<file path="src/rtl/spi_pkg.sv">
// spi_pkg: shared types and widths for the LCD SPI receive path.
// FSM encoding, byte/word widths and the D/C bit position.
package spi_pkg;

    typedef enum logic [1:0] {
        IDLE  = 2'd0,
        SHIFT = 2'd1,
        PUSH  = 2'd2
    } state_t;

    localparam int SPI_BYTE_W = 8;
    localparam int RX_WORD_W  = 9;
    localparam int DC_BIT     = 8;

endpackage

</file>
<file path="src/rtl/spi_lcd_rx_if.sv">
// spi_lcd_rx_if: SPI pins plus the downstream FIFO write port.
// master drives the SPI lines and FIFO status, slave is the receiver.
interface spi_lcd_rx_if;
    import spi_pkg::*;

    logic                 spi_lcd_csn;
    logic                 spi_clk;
    logic                 spi_mosi;
    logic                 spi_datacommand;
    logic                 rx_full;
    logic                 rx_wr;
    logic [RX_WORD_W-1:0] rx_dout;

    modport master (
        output spi_lcd_csn,
        output spi_clk,
        output spi_mosi,
        output spi_datacommand,
        output rx_full,
        input  rx_wr,
        input  rx_dout
    );

    modport slave (
        input  spi_lcd_csn,
        input  spi_clk,
        input  spi_mosi,
        input  spi_datacommand,
        input  rx_full,
        output rx_wr,
        output rx_dout
    );

endinterface

</file>
<file path="src/rtl/spi_sync.sv">
// spi_sync: N-flop synchroniser for one asynchronous SPI input.
// RESET_VAL sets the idle level presented while in reset.
module spi_sync #(
    parameter int   SYNC_STAGES = 2,
    parameter logic RESET_VAL   = 1'b0
) (
    input  logic clk,
    input  logic rst,
    input  logic d,
    output logic q
);

    logic [SYNC_STAGES-1:0] ff;

    // shift the raw input through the flop chain
    always_ff @(posedge clk or negedge rst) begin
        if (!rst) ff <= {SYNC_STAGES{RESET_VAL}};
        else      ff <= {ff[SYNC_STAGES-2:0], d};
    end

    assign q = ff[SYNC_STAGES-1];

endmodule

</file>
<file path="src/rtl/spi_lcd_rx.sv">
// spi_lcd_rx: SPI mode-0 responder for the LCD command link.
// Deserialises MSB-first bytes tagged with D/C into a 9-bit FIFO stream.
module spi_lcd_rx
    import spi_pkg::*;
#(
    parameter int SYNC_STAGES = 2,
    parameter int CNT_W       = 16
) (
    input  logic             clk,
    input  logic             rst,
    spi_lcd_rx_if.slave      bus,
    input  logic             err_clr,
    output logic             overrun,
    output logic             frame_err,
    output logic             busy,
    output logic [CNT_W-1:0] rx_count
);

    localparam logic [CNT_W-1:0] CNT_ONE = CNT_W'(1);

    logic csn_s, sclk_s, mosi_s, dc_s, sync_ready;
    logic sclk_prev, rise_q, bit_q, dc_q, armed;

    state_t state, state_nxt;

    logic [SPI_BYTE_W-2:0] shr, shr_nxt;
    logic [2:0]            cnt, cnt_nxt;
    logic [RX_WORD_W-1:0]  dout_nxt;
    logic                  wr_nxt, ovr_set, ferr_set, count_inc;

    spi_sync #(.SYNC_STAGES(SYNC_STAGES), .RESET_VAL(1'b1)) u_sync_csn (
        .clk(clk), .rst(rst), .d(bus.spi_lcd_csn), .q(csn_s)
    );
    spi_sync #(.SYNC_STAGES(SYNC_STAGES), .RESET_VAL(1'b0)) u_sync_sclk (
        .clk(clk), .rst(rst), .d(bus.spi_clk), .q(sclk_s)
    );
    spi_sync #(.SYNC_STAGES(SYNC_STAGES), .RESET_VAL(1'b0)) u_sync_mosi (
        .clk(clk), .rst(rst), .d(bus.spi_mosi), .q(mosi_s)
    );
    spi_sync #(.SYNC_STAGES(SYNC_STAGES), .RESET_VAL(1'b0)) u_sync_dc (
        .clk(clk), .rst(rst), .d(bus.spi_datacommand), .q(dc_s)
    );
    // goes high once the synchronisers hold real samples, not reset values
    spi_sync #(.SYNC_STAGES(SYNC_STAGES), .RESET_VAL(1'b0)) u_sync_ready (
        .clk(clk), .rst(rst), .d(1'b1), .q(sync_ready)
    );

    assign busy = ~csn_s;

    // registered SCLK rise with the MOSI/DC samples taken alongside it
    always_ff @(posedge clk or negedge rst) begin
        if (!rst) begin
            sclk_prev <= 1'b0;
            rise_q    <= 1'b0;
            bit_q     <= 1'b0;
            dc_q      <= 1'b0;
        end else begin
            sclk_prev <= sclk_s;
            rise_q    <= sclk_s & ~sclk_prev;
            bit_q     <= mosi_s;
            dc_q      <= dc_s;
        end
    end

    // a CS already low at reset release must go high before a frame starts
    always_ff @(posedge clk or negedge rst) begin
        if (!rst) armed <= 1'b0;
        else      armed <= armed | (sync_ready & csn_s);
    end

    // state register
    always_ff @(posedge clk or negedge rst) begin
        if (!rst) state <= IDLE;
        else      state <= state_nxt;
    end

    // next-state logic
    always_comb begin
        state_nxt = state;
        unique case (state)
            IDLE: begin
                if (armed && !csn_s) state_nxt = SHIFT;
            end
            SHIFT: begin
                if (csn_s)                       state_nxt = IDLE;
                else if (rise_q && cnt == 3'd7)  state_nxt = PUSH;
            end
            PUSH: begin
                state_nxt = csn_s ? IDLE : SHIFT;
            end
            default: state_nxt = IDLE;
        endcase
    end

    // datapath and output decode per state
    always_comb begin
        shr_nxt   = shr;
        cnt_nxt   = cnt;
        dout_nxt  = bus.rx_dout;
        wr_nxt    = 1'b0;
        ovr_set   = 1'b0;
        ferr_set  = 1'b0;
        count_inc = 1'b0;
        unique case (state)
            IDLE: begin
                cnt_nxt = 3'd0;
                shr_nxt = '0;
            end
            SHIFT: begin
                if (csn_s) begin
                    ferr_set = (cnt != 3'd0);
                    cnt_nxt  = 3'd0;
                    shr_nxt  = '0;
                end else if (rise_q) begin
                    shr_nxt = {shr[SPI_BYTE_W-3:0], bit_q};
                    cnt_nxt = cnt + 3'd1;
                    if (cnt == 3'd7) dout_nxt = {dc_q, shr, bit_q};
                end
            end
            PUSH: begin
                wr_nxt    = ~bus.rx_full;
                count_inc = ~bus.rx_full;
                ovr_set   = bus.rx_full;
            end
            default: ;
        endcase
    end

    // output registers, counters and sticky flags (set beats clear)
    always_ff @(posedge clk or negedge rst) begin
        if (!rst) begin
            shr         <= '0;
            cnt         <= 3'd0;
            bus.rx_dout <= '0;
            bus.rx_wr   <= 1'b0;
            rx_count    <= '0;
            overrun     <= 1'b0;
            frame_err   <= 1'b0;
        end else begin
            shr         <= shr_nxt;
            cnt         <= cnt_nxt;
            bus.rx_dout <= dout_nxt;
            bus.rx_wr   <= wr_nxt;
            if (count_inc) rx_count <= rx_count + CNT_ONE;
            overrun     <= ovr_set | (overrun & ~err_clr);
            frame_err   <= ferr_set | (frame_err & ~err_clr);
        end
    end

endmodule
</file>
<file path="src/flat_wrapper.sv">
// flat-port wrapper written by rule: the top's interface ports become plain ports
module spi_lcd_rx_flat import spi_pkg::*;
#(
    parameter int SYNC_STAGES = 2,
    parameter int CNT_W       = 16
)
  (clk, rst, err_clr, overrun, frame_err, busy, rx_count, bus_spi_lcd_csn, bus_spi_clk, bus_spi_mosi, bus_spi_datacommand, bus_rx_full, bus_rx_wr, bus_rx_dout);
  spi_lcd_rx_if bus_i ();
  input  logic clk;
  input  logic rst;
  input  logic err_clr;
  output logic overrun;
  output logic frame_err;
  output logic busy;
  output logic [CNT_W-1:0] rx_count;
  input wire logic [$bits(bus_i.spi_lcd_csn)-1:0] bus_spi_lcd_csn;
  input wire logic [$bits(bus_i.spi_clk)-1:0] bus_spi_clk;
  input wire logic [$bits(bus_i.spi_mosi)-1:0] bus_spi_mosi;
  input wire logic [$bits(bus_i.spi_datacommand)-1:0] bus_spi_datacommand;
  input wire logic [$bits(bus_i.rx_full)-1:0] bus_rx_full;
  output wire logic [$bits(bus_i.rx_wr)-1:0] bus_rx_wr;
  output wire logic [$bits(bus_i.rx_dout)-1:0] bus_rx_dout;
  assign bus_i.spi_lcd_csn = bus_spi_lcd_csn;
  assign bus_i.spi_clk = bus_spi_clk;
  assign bus_i.spi_mosi = bus_spi_mosi;
  assign bus_i.spi_datacommand = bus_spi_datacommand;
  assign bus_i.rx_full = bus_rx_full;
  assign bus_rx_wr = bus_i.rx_wr;
  assign bus_rx_dout = bus_i.rx_dout;
  spi_lcd_rx #(.SYNC_STAGES(SYNC_STAGES), .CNT_W(CNT_W)) u_core (.clk(clk), .rst(rst), .bus(bus_i), .err_clr(err_clr), .overrun(overrun), .frame_err(frame_err), .busy(busy), .rx_count(rx_count));
endmodule
</file>
<file path="config.mk">
export PLATFORM = asap7
export DESIGN_NAME = spi_lcd_rx_flat
export DESIGN_NICKNAME = d
export VERILOG_FILES = /design/src/rtl/spi_pkg.sv /design/src/rtl/spi_lcd_rx_if.sv /design/src/rtl/spi_sync.sv /design/src/rtl/spi_lcd_rx.sv /design/src/flat_wrapper.sv
export SDC_FILE = /design/constraint.sdc
export NUM_CORES = 1
export LEC_CHECK = 0
export BUFFER_PORTS_ARGS = -buffer_cell BUFx2_ASAP7_75t_R
export CAP_MARGIN = 40
export CORE_ASPECT_RATIO = 1.1
export CORE_UTILIZATION = 33
export CORNER = BC
export DETAILED_ROUTE_END_ITERATION = 7
export PLACE_DENSITY = 0.61
export SKIP_LAST_GASP = 1
export SYNTH_ARGS = -nofsm -noshare
export SYNTH_HDL_FRONTEND = slang
export SYNTH_SLANG_ARGS = --single-unit
export TNS_END_PERCENT = 50
</file>
<file path="constraint.sdc">
# times in ps, capacitances in fF
create_clock -name clk -period 170 [get_ports clk]
set_input_delay 17 -clock clk [delete_from_list [all_inputs] [get_ports clk]]
set_output_delay 17 -clock clk [all_outputs]
set_load 5 [all_outputs]
</file>
[Word level (Yosys, flattened, before mapping)]
Index checks and enable logic that the tools add are counted.
Word-level totals
  word-level logic and storage cells: 61
  bits in registers: 55
  bits of input ports: 8
Operators by class
  multiplexer cells: 15
  eq/ne operators: 6
  bitwise operators: 11
  reductions and logical operators: 9
  add/subtract/negate cells: 2
Operators with widths (count)
  $add A16 B1 Y16 const B: 1
  $mux W7: 2
  $pmux W7 S2: 1
  $mux W2: 3
  $mux W3: 2
  $ne A3 B2 Y1 const B: 2
  $pmux W2 S3: 1
  $pmux W3 S2: 1
  $mux W1: 5
  $and A1 B1 Y1: 4
  $not A1 Y1: 4
  $reduce_and A2 Y1: 2
  $reduce_and A4 Y1: 1
  $add A3 B1 Y3 const B: 1
  $eq A3 B3 Y1 const B: 1
  $or A1 B1 Y1: 3
  $reduce_bool A3 Y1: 1
  $eq A2 B1 Y1 const B: 1
  $eq A2 B2 Y1 const B: 1
  $logic_and A1 B1 Y1: 2
  $logic_not A2 Y1: 1
  $ne A2 B1 Y1 const B: 1
  $reduce_bool A2 Y1: 1
  $logic_not A1 Y1: 1

[Logic depth before layout (Yosys ltp)]
Gate-level depths: netlist of run 1.
  word-level depth: 5
  depth in mapped cells: 6

[Hierarchy]
Synthesis of run 1 repeated with hierarchy kept, for this count alone.
Unflattened totals
  cells, all modules: 198
  area total of the unflattened synthesis: 33.767 um^2
By module, submodules not included
  spi_lcd_rx: area an instance 29.029 um^2, cells each 173, seq. area each 17.059 um^2, times used 1
  spi_sync: area an instance 0.948 um^2, cells each 5, seq. area each 0.758 um^2, times used 5

[Worst setup path before layout of run 1]
No wires, ideal clock.
  path kind: register to register
  start point: register u_core.u_sync_csn.ff[1]
  end point: register u_core.cnt[1]
  arrival time: 168.2 ps
  setup slack: -13.9 ps
  stages on the path, launching flop included: 6
  setup time: 15.7 ps
  buffers on the path: 1
  data required time: 154.3 ps
  cells stage by stage: DFFASRHQNx1 > INVx1 > OR3x1 > OR2x2 > BUFx2 > OAI22x1
On the way
  word-level cells in the longest chain between the ends: 2
  elaborated cells on any way between the ends: 4
  those cells by class: eq/ne (1); mux (2); reduce/logical (1)
RTL lines
  start, declared: line spi_sync.sv:13  | logic [SYNC_STAGES-1:0] ff;
  start signal, assigned: line spi_sync.sv:17  | if (!rst) ff <= {SYNC_STAGES{RESET_VAL}};
  start signal, assigned: line spi_sync.sv:18  | else ff <= {ff[SYNC_STAGES-2:0], d};
  $mux W3 or $ne A3 B2 Y1 (tied branches)
  $pmux W3 S2 or $reduce_and A2 Y1 (tied branches)
  end signal, assigned: line spi_lcd_rx.sv:141  | cnt <= cnt_nxt;
  end, declared: line spi_lcd_rx.sv:27  | logic [2:0] cnt, cnt_nxt;
Parallel ways exist; a longest one is shown, timed or not.
A chain may end at the register's enable or synchronous reset.

[Worst setup path after layout of run 1]
  start point: register u_core.rx_count[2]
  end point: register u_core.rx_count[6]
On the way
  word-level cells in the longest chain between the ends: 1
RTL lines
  start, declared: line spi_lcd_rx.sv:16  | output logic [CNT_W-1:0] rx_count
  start signal, assigned: line spi_lcd_rx.sv:144  | if (count_inc) rx_count <= rx_count + CNT_ONE;
  $add A16 B1 Y16: line spi_lcd_rx.sv:144
No other way between the ends.

==> results of run 1 <==
state kept, by name, summed over array words and instances (netlist names):
signal,cells
u_core.u_sync_dc.ff,2
u_core.sclk_prev,1
u_core.bus.rx_wr,1
u_core.rx_count,16
u_core.bus.rx_dout,9
u_core.shr,7
u_core.dc_q,1
u_core.state,2
u_core.u_sync_sclk.ff,2
u_core.u_sync_ready.ff,2
u_core.u_sync_csn.ff,2
u_core.rise_q,1
u_core.bit_q,1
u_core.overrun,1
u_core.u_sync_mosi.ff,2
u_core.armed,1
u_core.cnt,3
u_core.frame_err,1
critical path, cell delays in order, from the launching register on:
cell	delay (ps)
DFFASRHQNx1	49
OR3x1	22
OR4x2	38
BUFx6f	18
OR3x2	24
XNOR2x1	9
cell type report:
cell class	instances	area [sq um]
clock inverter	2	0.204
tap	76	2.22
inverter	43	1.91
multi-input combinational	88	10.3
fill	516	53.0
tie	56	2.45
timing repair buffer	83	6.59
sequential	55	20.8
clock buffer	6	0.598
what timing repair did:
item                                    CTS  global route
setup buffers                             0             3
pin swaps                                 4             3
endpoints found under the hold margin    36             3
endpoints found under the setup margin   11            17
hold buffers                             20             3
resized for setup                         2             1
worst max path at each step:
stage,slack (ps),startpoint,end
2_1_floorplan,-7,u_core.rx_count[1]$_DFFE_PN0P_,u_core.rx_count[10]$_DFFE_PN0P_
3_3_place_gp,-4,u_core.rx_count[1]$_DFFE_PN0P_,u_core.rx_count[6]$_DFFE_PN0P_
3_5_place_dp,-6,u_core.rx_count[2]$_DFFE_PN0P_,u_core.rx_count[6]$_DFFE_PN0P_
4_1_cts,-5,u_core.rx_count[2]$_DFFE_PN0P_,u_core.rx_count[6]$_DFFE_PN0P_
5_1_grt,-10,u_core.rx_count[2]$_DFFE_PN0P_,u_core.rx_count[5]$_DFFE_PN0P_
6_report,-6,u_core.rx_count[2]$_DFFE_PN0P_,u_core.rx_count[6]$_DFFE_PN0P_
power groups by stage:
stage / registers, mW / logic [mW] / clock network, mW
2_1_floorplan: 0.387 / 0.0852 / 0
3_3_place_gp: 0.381 / 0.137 / 0
3_5_place_dp: 0.382 / 0.138 / 0
4_1_cts: 0.371 / 0.150 / 0.263
5_1_grt: 0.372 / 0.160 / 0.276
6_report: 0.371 / 0.152 / 0.256
Yosys cell counts:
| cell type | number | area (sq um) |
|---|---|---|
| OR3x1 | 8 | 0.700 |
| INVx2 | 1 | 0.0583 |
| TIEHIx1 | 1 | 0.0437 |
| BUFx3 | 3 | 0.262 |
| AND2x2 | 4 | 0.350 |
| OR2x2 | 2 | 0.175 |
| OR5x1 | 6 | 0.700 |
| AO21x1 | 1 | 0.0875 |
| DFFASRHQNx1 | 55 | 20.8 |
| XNOR2x1 | 5 | 0.875 |
| OR3x2 | 4 | 0.408 |
| XNOR2x2 | 9 | 1.44 |
| OAI22x1 | 9 | 1.31 |
| OR4x1 | 4 | 0.408 |
| NOR2x1 | 2 | 0.175 |
| NOR3x1 | 2 | 0.321 |
| AND5x1 | 1 | 0.117 |
| OA21x2 | 12 | 1.22 |
| OA31x2 | 1 | 0.219 |
| BUFx6f | 1 | 0.146 |
| AOI21x1 | 2 | 0.233 |
| OAI21x1 | 3 | 0.350 |
| AND3x1 | 1 | 0.0875 |
| INVx1 | 42 | 1.84 |
| BUFx2 | 3 | 0.219 |
| AO32x1 | 1 | 0.117 |
| NAND2x1 | 11 | 0.962 |
routing by layer:
metal | wire length, microns | part of all wire (%) | up-vias | GRT usage (%)
M1 | - | - | 830 | -
M2 | 203 | 38 | 1193 | 9.97
M3 | 273 | 51 | 78 | 9.95
M4 | 36 | 6.7 | 26 | 1.99
M5 | 23 | 4.3 | 0 | 1.94
M6 | 0 | 0 | 0 | 0
M7 | 0 | 0 | - | 0
metrics by stage:
stage	TNS (ps)	hold slack, ps	utilization (%)
detailed placement	-15.0	18.1	43.1
floorplan	-75.9	-8.79	-
global placement	-11.5	18.1	43.1
finish	-20.1	2.00	46.0
CTS	-18.8	0.432	45.5
global route	-74.1	0.348	46.0
cell families after synthesis:
group	Yosys count
AO/OA/AOI/OAI	29
AND/OR/NAND/NOR	45
flip-flops	55
XOR/XNOR	14
other	1
buffers and inverters	50
==> impl_metrics.json, run 1 <==
{
  "outcome": "finished, violations left",
  "violations": "setup timing",
  "insertion_delay_ps": 44,
  "fin_worst_skew_ps": 4.79,
  "ys_seq_elements": 55,
  "worstSetupPathType": "register to register",
  "first_global_vias": 2116,
  "hp-class": "primary input to async pin",
  "grt_remaining_overflow": 0,
  "synth_warnings": 1,
  "dp_slack_ps": -5.66,
  "fp.coreArea_sq_um": 98.1,
  "worstRegToRegCells": 5,
  "power_density_nw_per_um2": 17300,
  "p_int_mw": 0.515,
  "layout.cells.non_filler": 409,
  "min_period_ps": 176,
  "combinationalPowerShare_pct": 19.5,
  "layout_common_cells": "63 x BUFx2, 56 x TIEHIx1, 55 x DFFASRHQNx1, 41 x INVx1, 22 x BUFx3",
  "yosys.area_share.simple_pct": 13.1,
  "num_antenna_cells": 0,
  "reg2reg_slack_ps": -6,
  "vias": 2127,
  "drcViolationCount": 0,
  "hold_viol": 0,
  "clkPwrFrac_pct": 32.8,
  "dr.pass1.iters": 3,
  "max_slew_margin_pct": 85.8,
  "clk_pin_slew_ps": 36,
  "die_y_microns": 12.6,
  "worst_pin_slew_ps": 45.3,
  "grt_pass1_wl_microns": 936,
  "grt_max_degree": 28,
  "arrival_ps": 206,
  "drt-wirelength-per-cell_microns": 1.31,
  "postRouteAntennaNets": 0,
  "root_buffer": "BUFx2",
  "cp-end-kind": "register",
  "fp.dieArea_sq_um": 147,
  "max_freq_ghz": 5.69,
  "final_nets": 340,
  "dpl_cell_area_sq_um": 42.3,
  "power.switching_mw": 0.264,
  "sequentialPowerShare_pct": 47.7,
  "crit_fanout": 8,
  "final_common_cell": "BUFx2",
  "dr.first_iter.drc_count": 28,
  "maxCapViolCount": 0,
  "area_delta_synth_final_pct": 33.9,
  "routed_wirelength_microns": 536,
  "synth_compound_area_share_pct": 10.5,
  "synth-adder-area-share_pct": 0,
  "r2r_end": "u_core.rx_count[6]$_DFFE_PN0P_",
  "yosys.area_share.xor_xnor_pct": 6.88,
  "grt_usage_pct": 4.86,
  "fin_crit_sh_pct": 103,
  "via_per_inst": 5.20,
  "ys_seq_area_share_pct": 61.9,
  "avgSynthCellArea_sq_um": 0.174,
  "setup_violations": 6,
  "cts_max_path_buffers": 2,
  "total_power_mw": 0.779,
  "netlist_instances": 194,
  "routabilityCongestion": 0.527,
  "crit_required_ps": 200,
  "placed_cells": 375,
  "syn_area_sq_um": 33.7,
  "vdd_drop_max_mv": 6.81,
  "synthDistinctLibCells": 27,
  "cts_buffers": 5,
  "port_buffers": 36,
  "cts_tree": "built",
  "cts-htree-levels": 2,
  "synth_comb_area_leader": "simple AND/OR/NAND/NOR gates",
  "rows": 38,
  "grt_setup_unrepaired": "yes",
  "hpwl_microns": 394,
  "drv_slew": 0,
  "netSwitchingFraction_pct": 33.9,
  "cts_sinks": 55,
  "reg2reg_from": "u_core.rx_count[2]$_DFFE_PN0P_",
  "chipWidth_microns": 11.6,
  "drive_above_1_share_pct": 37.8,
  "start_kind": "register",
  "start_util_pct": 34.3,
  "ios": 37,
  "final_area_sq_um": 45.1,
  "worst_slack_ps": -5.76,
  "p_leak_nw": 20.7
}
Power figures use the tool's default switching activity.
==> inputs of run 2 (changes only) <==
SYNTH_HIERARCHICAL = 1   (was unset)
SYNTH_MINIMUM_KEEP_SIZE = 0   (was unset)
==> run 2 against run 1 <==
The flow still finishes with violations (setup timing). Setup slack worse by 8.4 ps. Largest cell class unchanged. Sequential share of layout area about the same. First-iteration DRC count rose to 2.6 times the previous value. Largest power group unchanged.
==> impl_metrics.json, run 2 <==
{
  "worst_pin_slew_ps": 66.9,
  "gr-max-usage-layer": "M2",
  "wl_m2_microns": 195,
  "violations": "setup timing",
  "avgSynthCellArea_sq_um": 0.171,
  "path_delay_family": "simple AND/OR/NAND/NOR gates",
  "netlist_instances": 198,
  "layout_common_cells": "66 x BUFx2, 56 x TIEHIx1, 55 x DFFASRHQNx1, 36 x INVx1, 21 x BUFx3",
  "grt_usage_pct": 4.79,
  "grt_pass1_wl_microns": 925,
  "synth_most_common_cell": "DFFASRHQNx1",
  "first_global_vias": 2062,
  "hold_viol": 0,
  "cts_max_path_buffers": 2,
  "ys_seq_elements": 55,
  "placed_cells": 375,
  "dr.first_iter.drc_count": 74,
  "yosysTopAreaCell": "DFFASRHQNx1",
  "vdd_drop_max_mv": 4.84,
  "synth_area_leaders": "DFFASRHQNx1 62%, INVx1 4.7%, OAI22x1 4.3%, AND2x2 3.6%, AOI21x1 3.5%",
  "insertion_delay_ps": 45,
  "fin_crit_sh_pct": 108,
  "use_m3_pct": 9.89,
  "num_antenna_cells": 0,
  "drt-wirelength-per-cell_microns": 1.30,
  "yosys-top-cells-count": "55 x DFFASRHQNx1, 36 x INVx1, 14 x AND2x2",
  "outcome": "finished, violations left",
  "drive_above_1_share_pct": 40.9,
  "cp-startpoint": "u_core/rx_count[1]$_DFFE_PN0P_",
  "worst_slack_ps": -14.2,
  "arrival_ps": 214,
  "final_common_cell": "BUFx2",
  "yosysTopAreaCellShare_pct": 61.7,
  "via_per_inst": 5.13,
  "drcViolationCount": 0,
  "grt_max_degree": 21,
  "cts_sinks": 55,
  "clk_pin_slew_ps": 36,
  "total_power_mw": 0.742,
  "grt_setup_unrepaired": "yes",
  "async_reset_ff_share_pct": 100,
  "syn_area_sq_um": 33.8,
  "fill_cells": 521,
  "cts_tree": "built",
  "postRouteAntennaNets": 0,
  "crit_required_ps": 200,
  "drv_slew": 0,
  "max_slew_margin_pct": 79.1,
  "dpl_cell_area_sq_um": 42.2,
  "grt_remaining_overflow": 0,
  "area_delta_synth_final_pct": 33.5,
  "worstSetupPathType": "register to register",
  "fp.dieArea_sq_um": 147,
  "start_util_pct": 34.2,
  "critPathBufInv": 0,
  "cts-htree-levels": 2,
  "largest_register_ffs": 16,
  "final_nets": 342,
  "setup_violations": 10,
  "vias": 2109,
  "worstHoldStart": "bus_rx_full",
  "regMostFlops": "u_core/rx_count",
  "critPathSlowestCell": "DFFASRHQNx1",
  "synth-main-ff-cell": "DFFASRHQNx1",
  "maxCapViolCount": 0,
  "final_area_sq_um": 45.1,
  "timing.hold.ws_ps": 2.58,
  "layout.cells.non_filler": 411,
  "top_regs": "u_core/rx_count (16), u_core/bus.rx_dout (9), u_core/shr (7)",
  "chipWidth_microns": 11.6,
  "route.m4.wl_microns": 39,
  "min_period_ps": 184,
  "cpPeakStageDelay_ps": 48,
  "fin_util_pct": 45.7,
  "p_leak_nw": 20.3,
  "port_buffers": 36,
  "ios": 37,
  "die_y_microns": 12.6,
  "m3_length_microns": 275,
  "synthDistinctLibCells": 26,
  "fin_worst_skew_ps": 6.29,
  "dr.pass1.iters": 3,
  "crit_fanout": 7,
  "path_cells": "OR4x1 -> OR5x2 -> OR5x1 -> XNOR2x1",
  "cts_buffers": 5,
  "max_freq_ghz": 5.43,
  "reg2reg_from": "u_core/rx_count[1]$_DFFE_PN0P_",
  "hpwl_microns": 382,
  "rows": 38,
  "fp.coreArea_sq_um": 98.6,
  "hp-class": "primary input to register",
  "root_buffer": "BUFx2",
  "grt_use_m2_pct": 10.3,
  "routed_wirelength_microns": 536,
  "routabilityCongestion": 0.517,
  "ys_seq_area_share_pct": 61.7,
  "grt.m4_usage_pct": 1.34,
  "start_kind": "register",
  "power_density_nw_per_um2": 16500,
  "synth_warnings": 38,
  "cp-end-kind": "register"
}
==> run 2: kinds of logic after synthesis <==
family	after synthesis	synth area share (%)
DFF	55	61.7
and+or+nand+nor	42	11.9
AOI/OAI and AO/OA	31	11.3
buffers and inverters	51	7.86
xor gates and xnor gates	13	6.43
other	6	0.777
==> run 2: routing by layer <==
metal  vias up  part of all wire [%]
M1         827                     -
M2        1167                    36
M5           0                   4.7
M7           -                     0
M4          25                   7.3
M3          90                    51
M6           0                     0
==> run 2: area by class of cell <==
class	count	area, sq um	share of cell area, %
clock buffer	6	0.437	0.971
clock inverter	2	0.204	0.453
inverter	47	2.38	5.27
multi-input combinational	87	10.2	22.6
sequential	55	20.8	46.3
tap	76	2.22	4.92
tie	56	2.45	5.44
timing repair buffer	82	6.36	14.1
==> run 2: timing repair <==
action / 4_1_cts / 5_1_grt
hold buffers: 22 / 2
resized for setup: 3 / 0
setup buffers: 2 / 1
cloned: 1 / 0
pin swaps: 8 / 1
setup endpoints to repair: 20 / 17
endpoints found under the hold margin: 28 / 2
==> run 2: per-stage QoR <==
step	setup WS [ps]	setup TNS [ps]
2_1_floorplan	-19.1	-134
3_3_place_gp	-11.7	-106
6_report	-14.2	-86.0
4_1_cts	-14.6	-85.8
5_1_grt	-17.9	-140
3_5_place_dp	-14.3	-127
==> run 2: worst reg2reg max path: stages, from the launching register on <==
cell	delay, ps
DFFASRHQNx1	48
OR4x1	31
OR5x2	43
OR5x1	40
XNOR2x1	10
==> run 2: final timing paths <==
kind,end,slack [ps],cells past startpoint
setup / recovery,u_core/rx_count[13]$_DFFE_PN0P_,-14,4
hold / removal,u_core/overrun$_DFF_PN0_,3,3
setup reg to reg,u_core/rx_count[13]$_DFFE_PN0P_,-14,4
hold reg to reg,u_core/u_sync_csn/ff[1]$_DFF_PN1_,31,1
max in group asynchronous,u_core/rx_count[14]$_DFFE_PN0P_,105,6
min in group asynchronous,u_core/u_sync_csn/ff[0]$_DFF_PN1_,12,5
==> run 2: power breakdown <==
part / internal (mW) / switching, mW
clock: 0.0594 / 0.159
combinational: 0.0652 / 0.0855
sequential: 0.358 / 0.0148
==> inputs of run 3 (changes only) <==
ABC_AREA = 1   (was unset)
==> run 3 against run 2 <==
The run ends with hold timing, setup timing unresolved. Via count rose by 13%. Critical path type unchanged. Critical path depth rose by 1. Routed wire length is 17% higher. Non-clock buffer count is 2 higher. Global-route usage up 0.25 points. Worst hold slack worse by 2.9 ps. Largest cell class unchanged.
==> impl_metrics.json, run 3 <==
{
  "worst_slack_ps": -2.78,
  "drv_slew": 0,
  "drive_above_1_share_pct": 35.4,
  "avgSynthCellArea_sq_um": 0.153,
  "fin_util_pct": 44.4,
  "gr-max-usage-layer": "M2",
  "grt_usage_pct": 5.04,
  "sequentialPowerShare_pct": 44.9,
  "crit_fanout": 4,
  "arrival_ps": 206,
  "worst_pin_slew_ps": 80.9,
  "max_slew_margin_pct": 74.7,
  "total_power_mw": 0.846,
  "dr.first_iter.drc_count": 28,
  "vdd_drop_max_mv": 5.11,
  "grt_remaining_overflow": 0,
  "path_cells": "BUFx6f -> NAND3x2 -> NOR2x2 -> NAND2x2 -> XOR2x2",
  "fp.coreArea_sq_um": 114,
  "yosys-top-cells-count": "55 x DFFASRHQNx1, 44 x INVx1, 36 x NAND2x1",
  "synth_warnings": 38,
  "die_y_microns": 13.3,
  "hold_viol": 2,
  "cp.depth": 5,
  "crit_required_ps": 203,
  "final_common_cell": "TIEHIx1",
  "fin_crit_sh_pct": 102,
  "placed_cells": 440,
  "reg2reg_from": "u_core/state[0]$_DFFE_PN0P_",
  "yosysTopAreaCell": "DFFASRHQNx1",
  "critPathBufInv": 1,
  "start_kind": "register",
  "setup_violations": 2,
  "worstSetupEndpoint": "u_core/rx_count[9]$_DFFE_PN0P_",
  "cpPeakStageDelay_ps": 63,
  "r2r_end": "u_core/rx_count[9]$_DFFE_PN0P_",
  "first_global_vias": 2300,
  "layout.cells.non_filler": 475,
  "num_antenna_cells": 0,
  "p_leak_nw": 25.8,
  "min_period_ps": 173,
  "layout_common_cells": "56 x TIEHIx1, 55 x BUFx2, 55 x DFFASRHQNx1, 44 x INVx1, 35 x NAND2x1",
  "outcome": "finished, violations left",
  "ios": 37,
  "area_delta_synth_final_pct": 30.8,
  "fill_cells": 619,
  "multi_input_area_sq_um": 14.1,
  "drt-wirelength-per-cell_microns": 1.32,
  "insertion_delay_ps": 46,
  "worstSetupPathType": "register to register",
  "drcViolationCount": 0,
  "power.switching_mw": 0.307,
  "rows": 41,
  "critPathSlowestCell": "DFFASRHQNx1",
  "synth_most_common_cell": "DFFASRHQNx1",
  "async_reset_ff_share_pct": 100,
  "root_buffer": "BUFx4",
  "reg2reg_slack_ps": -3,
  "hp-class": "primary input to async pin",
  "routabilityCongestion": 0.526,
  "top_regs": "u_core/rx_count (16), u_core/bus.rx_dout (9), u_core/shr (7)",
  "grt_setup_unrepaired": "yes",
  "synth-main-ff-cell": "DFFASRHQNx1",
  "fp.dieArea_sq_um": 164,
  "combinationalPowerShare_pct": 24.6,
  "use_m3_pct": 9.47,
  "seqCellArea_sq_um": 20.8,
  "synthDistinctLibCells": 27,
  "cts_buffers": 5,
  "postRouteAntennaNets": 0,
  "chipWidth_microns": 12.3,
  "synth_area_leaders": "DFFASRHQNx1 54%, NAND2x1 8.2%, NOR2x1 5.9%, INVx1 5.0%, OAI21x1 4.2%",
  "fin_tns_setup_ps": -3.09,
  "clkPwrFrac_pct": 30.5,
  "cp-end-kind": "register",
  "routed_wirelength_microns": 629,
  "maxCapViolCount": 0,
  "cts-htree-levels": 2,
  "regMostFlops": "u_core/rx_count",
  "cts_tree": "built",
  "worstRegToRegCells": 5,
  "final_nets": 400,
  "fin_worst_skew_ps": 4.02,
  "violations": "hold timing, setup timing",
  "grt_pass1_wl_microns": 1070,
  "ys_seq_area_share_pct": 54.0,
  "timing.hold.ws_ps": -0.355,
  "hpwl_microns": 467,
  "clk_pin_slew_ps": 25,
  "max_freq_ghz": 5.79,
  "dr.pass1.iters": 2,
  "netlist_instances": 252,
  "cp-startpoint": "u_core/state[0]$_DFFE_PN0P_",
  "largest_register_ffs": 16,
  "yosysTopAreaCellShare_pct": 54.0,
  "syn_area_sq_um": 38.6,
  "start_util_pct": 34.0,
  "power_density_nw_per_um2": 16800,
  "path_delay_family": "flip-flops",
  "via_per_inst": 5.01,
  "cts_sinks": 55,
  "cts_max_path_buffers": 2,
  "grt.m4_usage_pct": 2.31,
  "vias": 2379,
  "grt_use_m2_pct": 11.5,
  "grt_max_degree": 31,
  "ys_seq_elements": 55,
  "netSwitchingFraction_pct": 36.3,
  "port_buffers": 36,
  "p_int_mw": 0.539
}
[run 3: changes by cell type after synthesis, moves of 8 or more]
cell	change
AND2x2	-8
AO21x1	+8
INVx1	+8
NAND2x1	+34
NOR2x1	+24
OAI21x1	+11
OAI22x1	-10
OR3x1	-8
XOR2x2	+8
[run 3: worst min path at each step]
stage,from,endpoint,cells after the start
2_1_floorplan,rst,u_core/u_sync_csn/ff[0]$_DFF_PN1_,0
3_3_place_gp,bus_spi_mosi,u_core/u_sync_mosi/ff[0]$_DFF_PN0_,1
3_5_place_dp,bus_spi_clk,u_core/u_sync_sclk/ff[0]$_DFF_PN0_,1
4_1_cts,rst,u_core/u_sync_csn/ff[0]$_DFF_PN1_,4
5_1_grt,bus_rx_full,u_core/overrun$_DFF_PN0_,3
6_report,rst,u_core/u_sync_csn/ff[0]$_DFF_PN1_,4
[run 3: repair_timing]
item / in CTS / in global routing
hold endpoints to repair: 31 / 0
pin swaps: 2 / 3
hold buffers: 19 / 0
setup buffers: 5 / 3
resized for setup: 0 / 4
cloned: 0 / 0
setup endpoints to repair: 23 / 26
[run 3: tightest hold or removal path, stage by stage]
cell and delay, ps:
BUFx2 10, BUFx2 11, BUFx2 11, BUFx2 18
[run 3: logic make-up (layout without fill, tap and decap cells)]
| kind of cell | after synthesis | in the layout | synth area share [%] |
|---|---|---|---|
| flops | 55 | 55 | 54.0 |
| buf+inv | 62 | 153 | 8.81 |
| simple gates | 88 | 88 | 23.5 |
| xor+xnor | 8 | 8 | 3.33 |
| compound gates | 33 | 33 | 9.67 |
| other cells | 6 | 56 | 0.680 |
[run 3: per-stage QoR]
step	setup WS (ps)	instance area (sq um)
3_3_place_gp	-1.17	47.5
6_report	-2.78	50.5
3_5_place_dp	-3.17	47.5
2_1_floorplan	-3.21	40.8
5_1_grt	-7.71	50.5
4_1_cts	-2.36	50.1
[run 3: layout make-up]
cell class	instances	area share [%]
clock inverters	3	0.549
tie cells	56	4.85
clock buffers	5	1.01
flip-flops and latches	55	41.3
inverters	61	6.24
well taps	82	4.74
repair buffers	84	13.3
multi-input cells	129	28.0
[run 3: power by group through the flow]
stage / Combinational, mW / Clock, mW / Sequential, mW
floorplan: 0.122 / 0 / 0.396
global placement: 0.183 / 0 / 0.390
CTS: 0.194 / 0.264 / 0.380
detailed placement: 0.184 / 0 / 0.391
finish: 0.208 / 0.258 / 0.380
global route: 0.220 / 0.276 / 0.382
[run 3: per-layer routing]
layer | wire, microns | part of all wire (%)
M6 | 0 | 0
M4 | 47 | 7.5
M3 | 293 | 47
M2 | 270 | 43
M5 | 17 | 2.7
M7 | 0 | 0
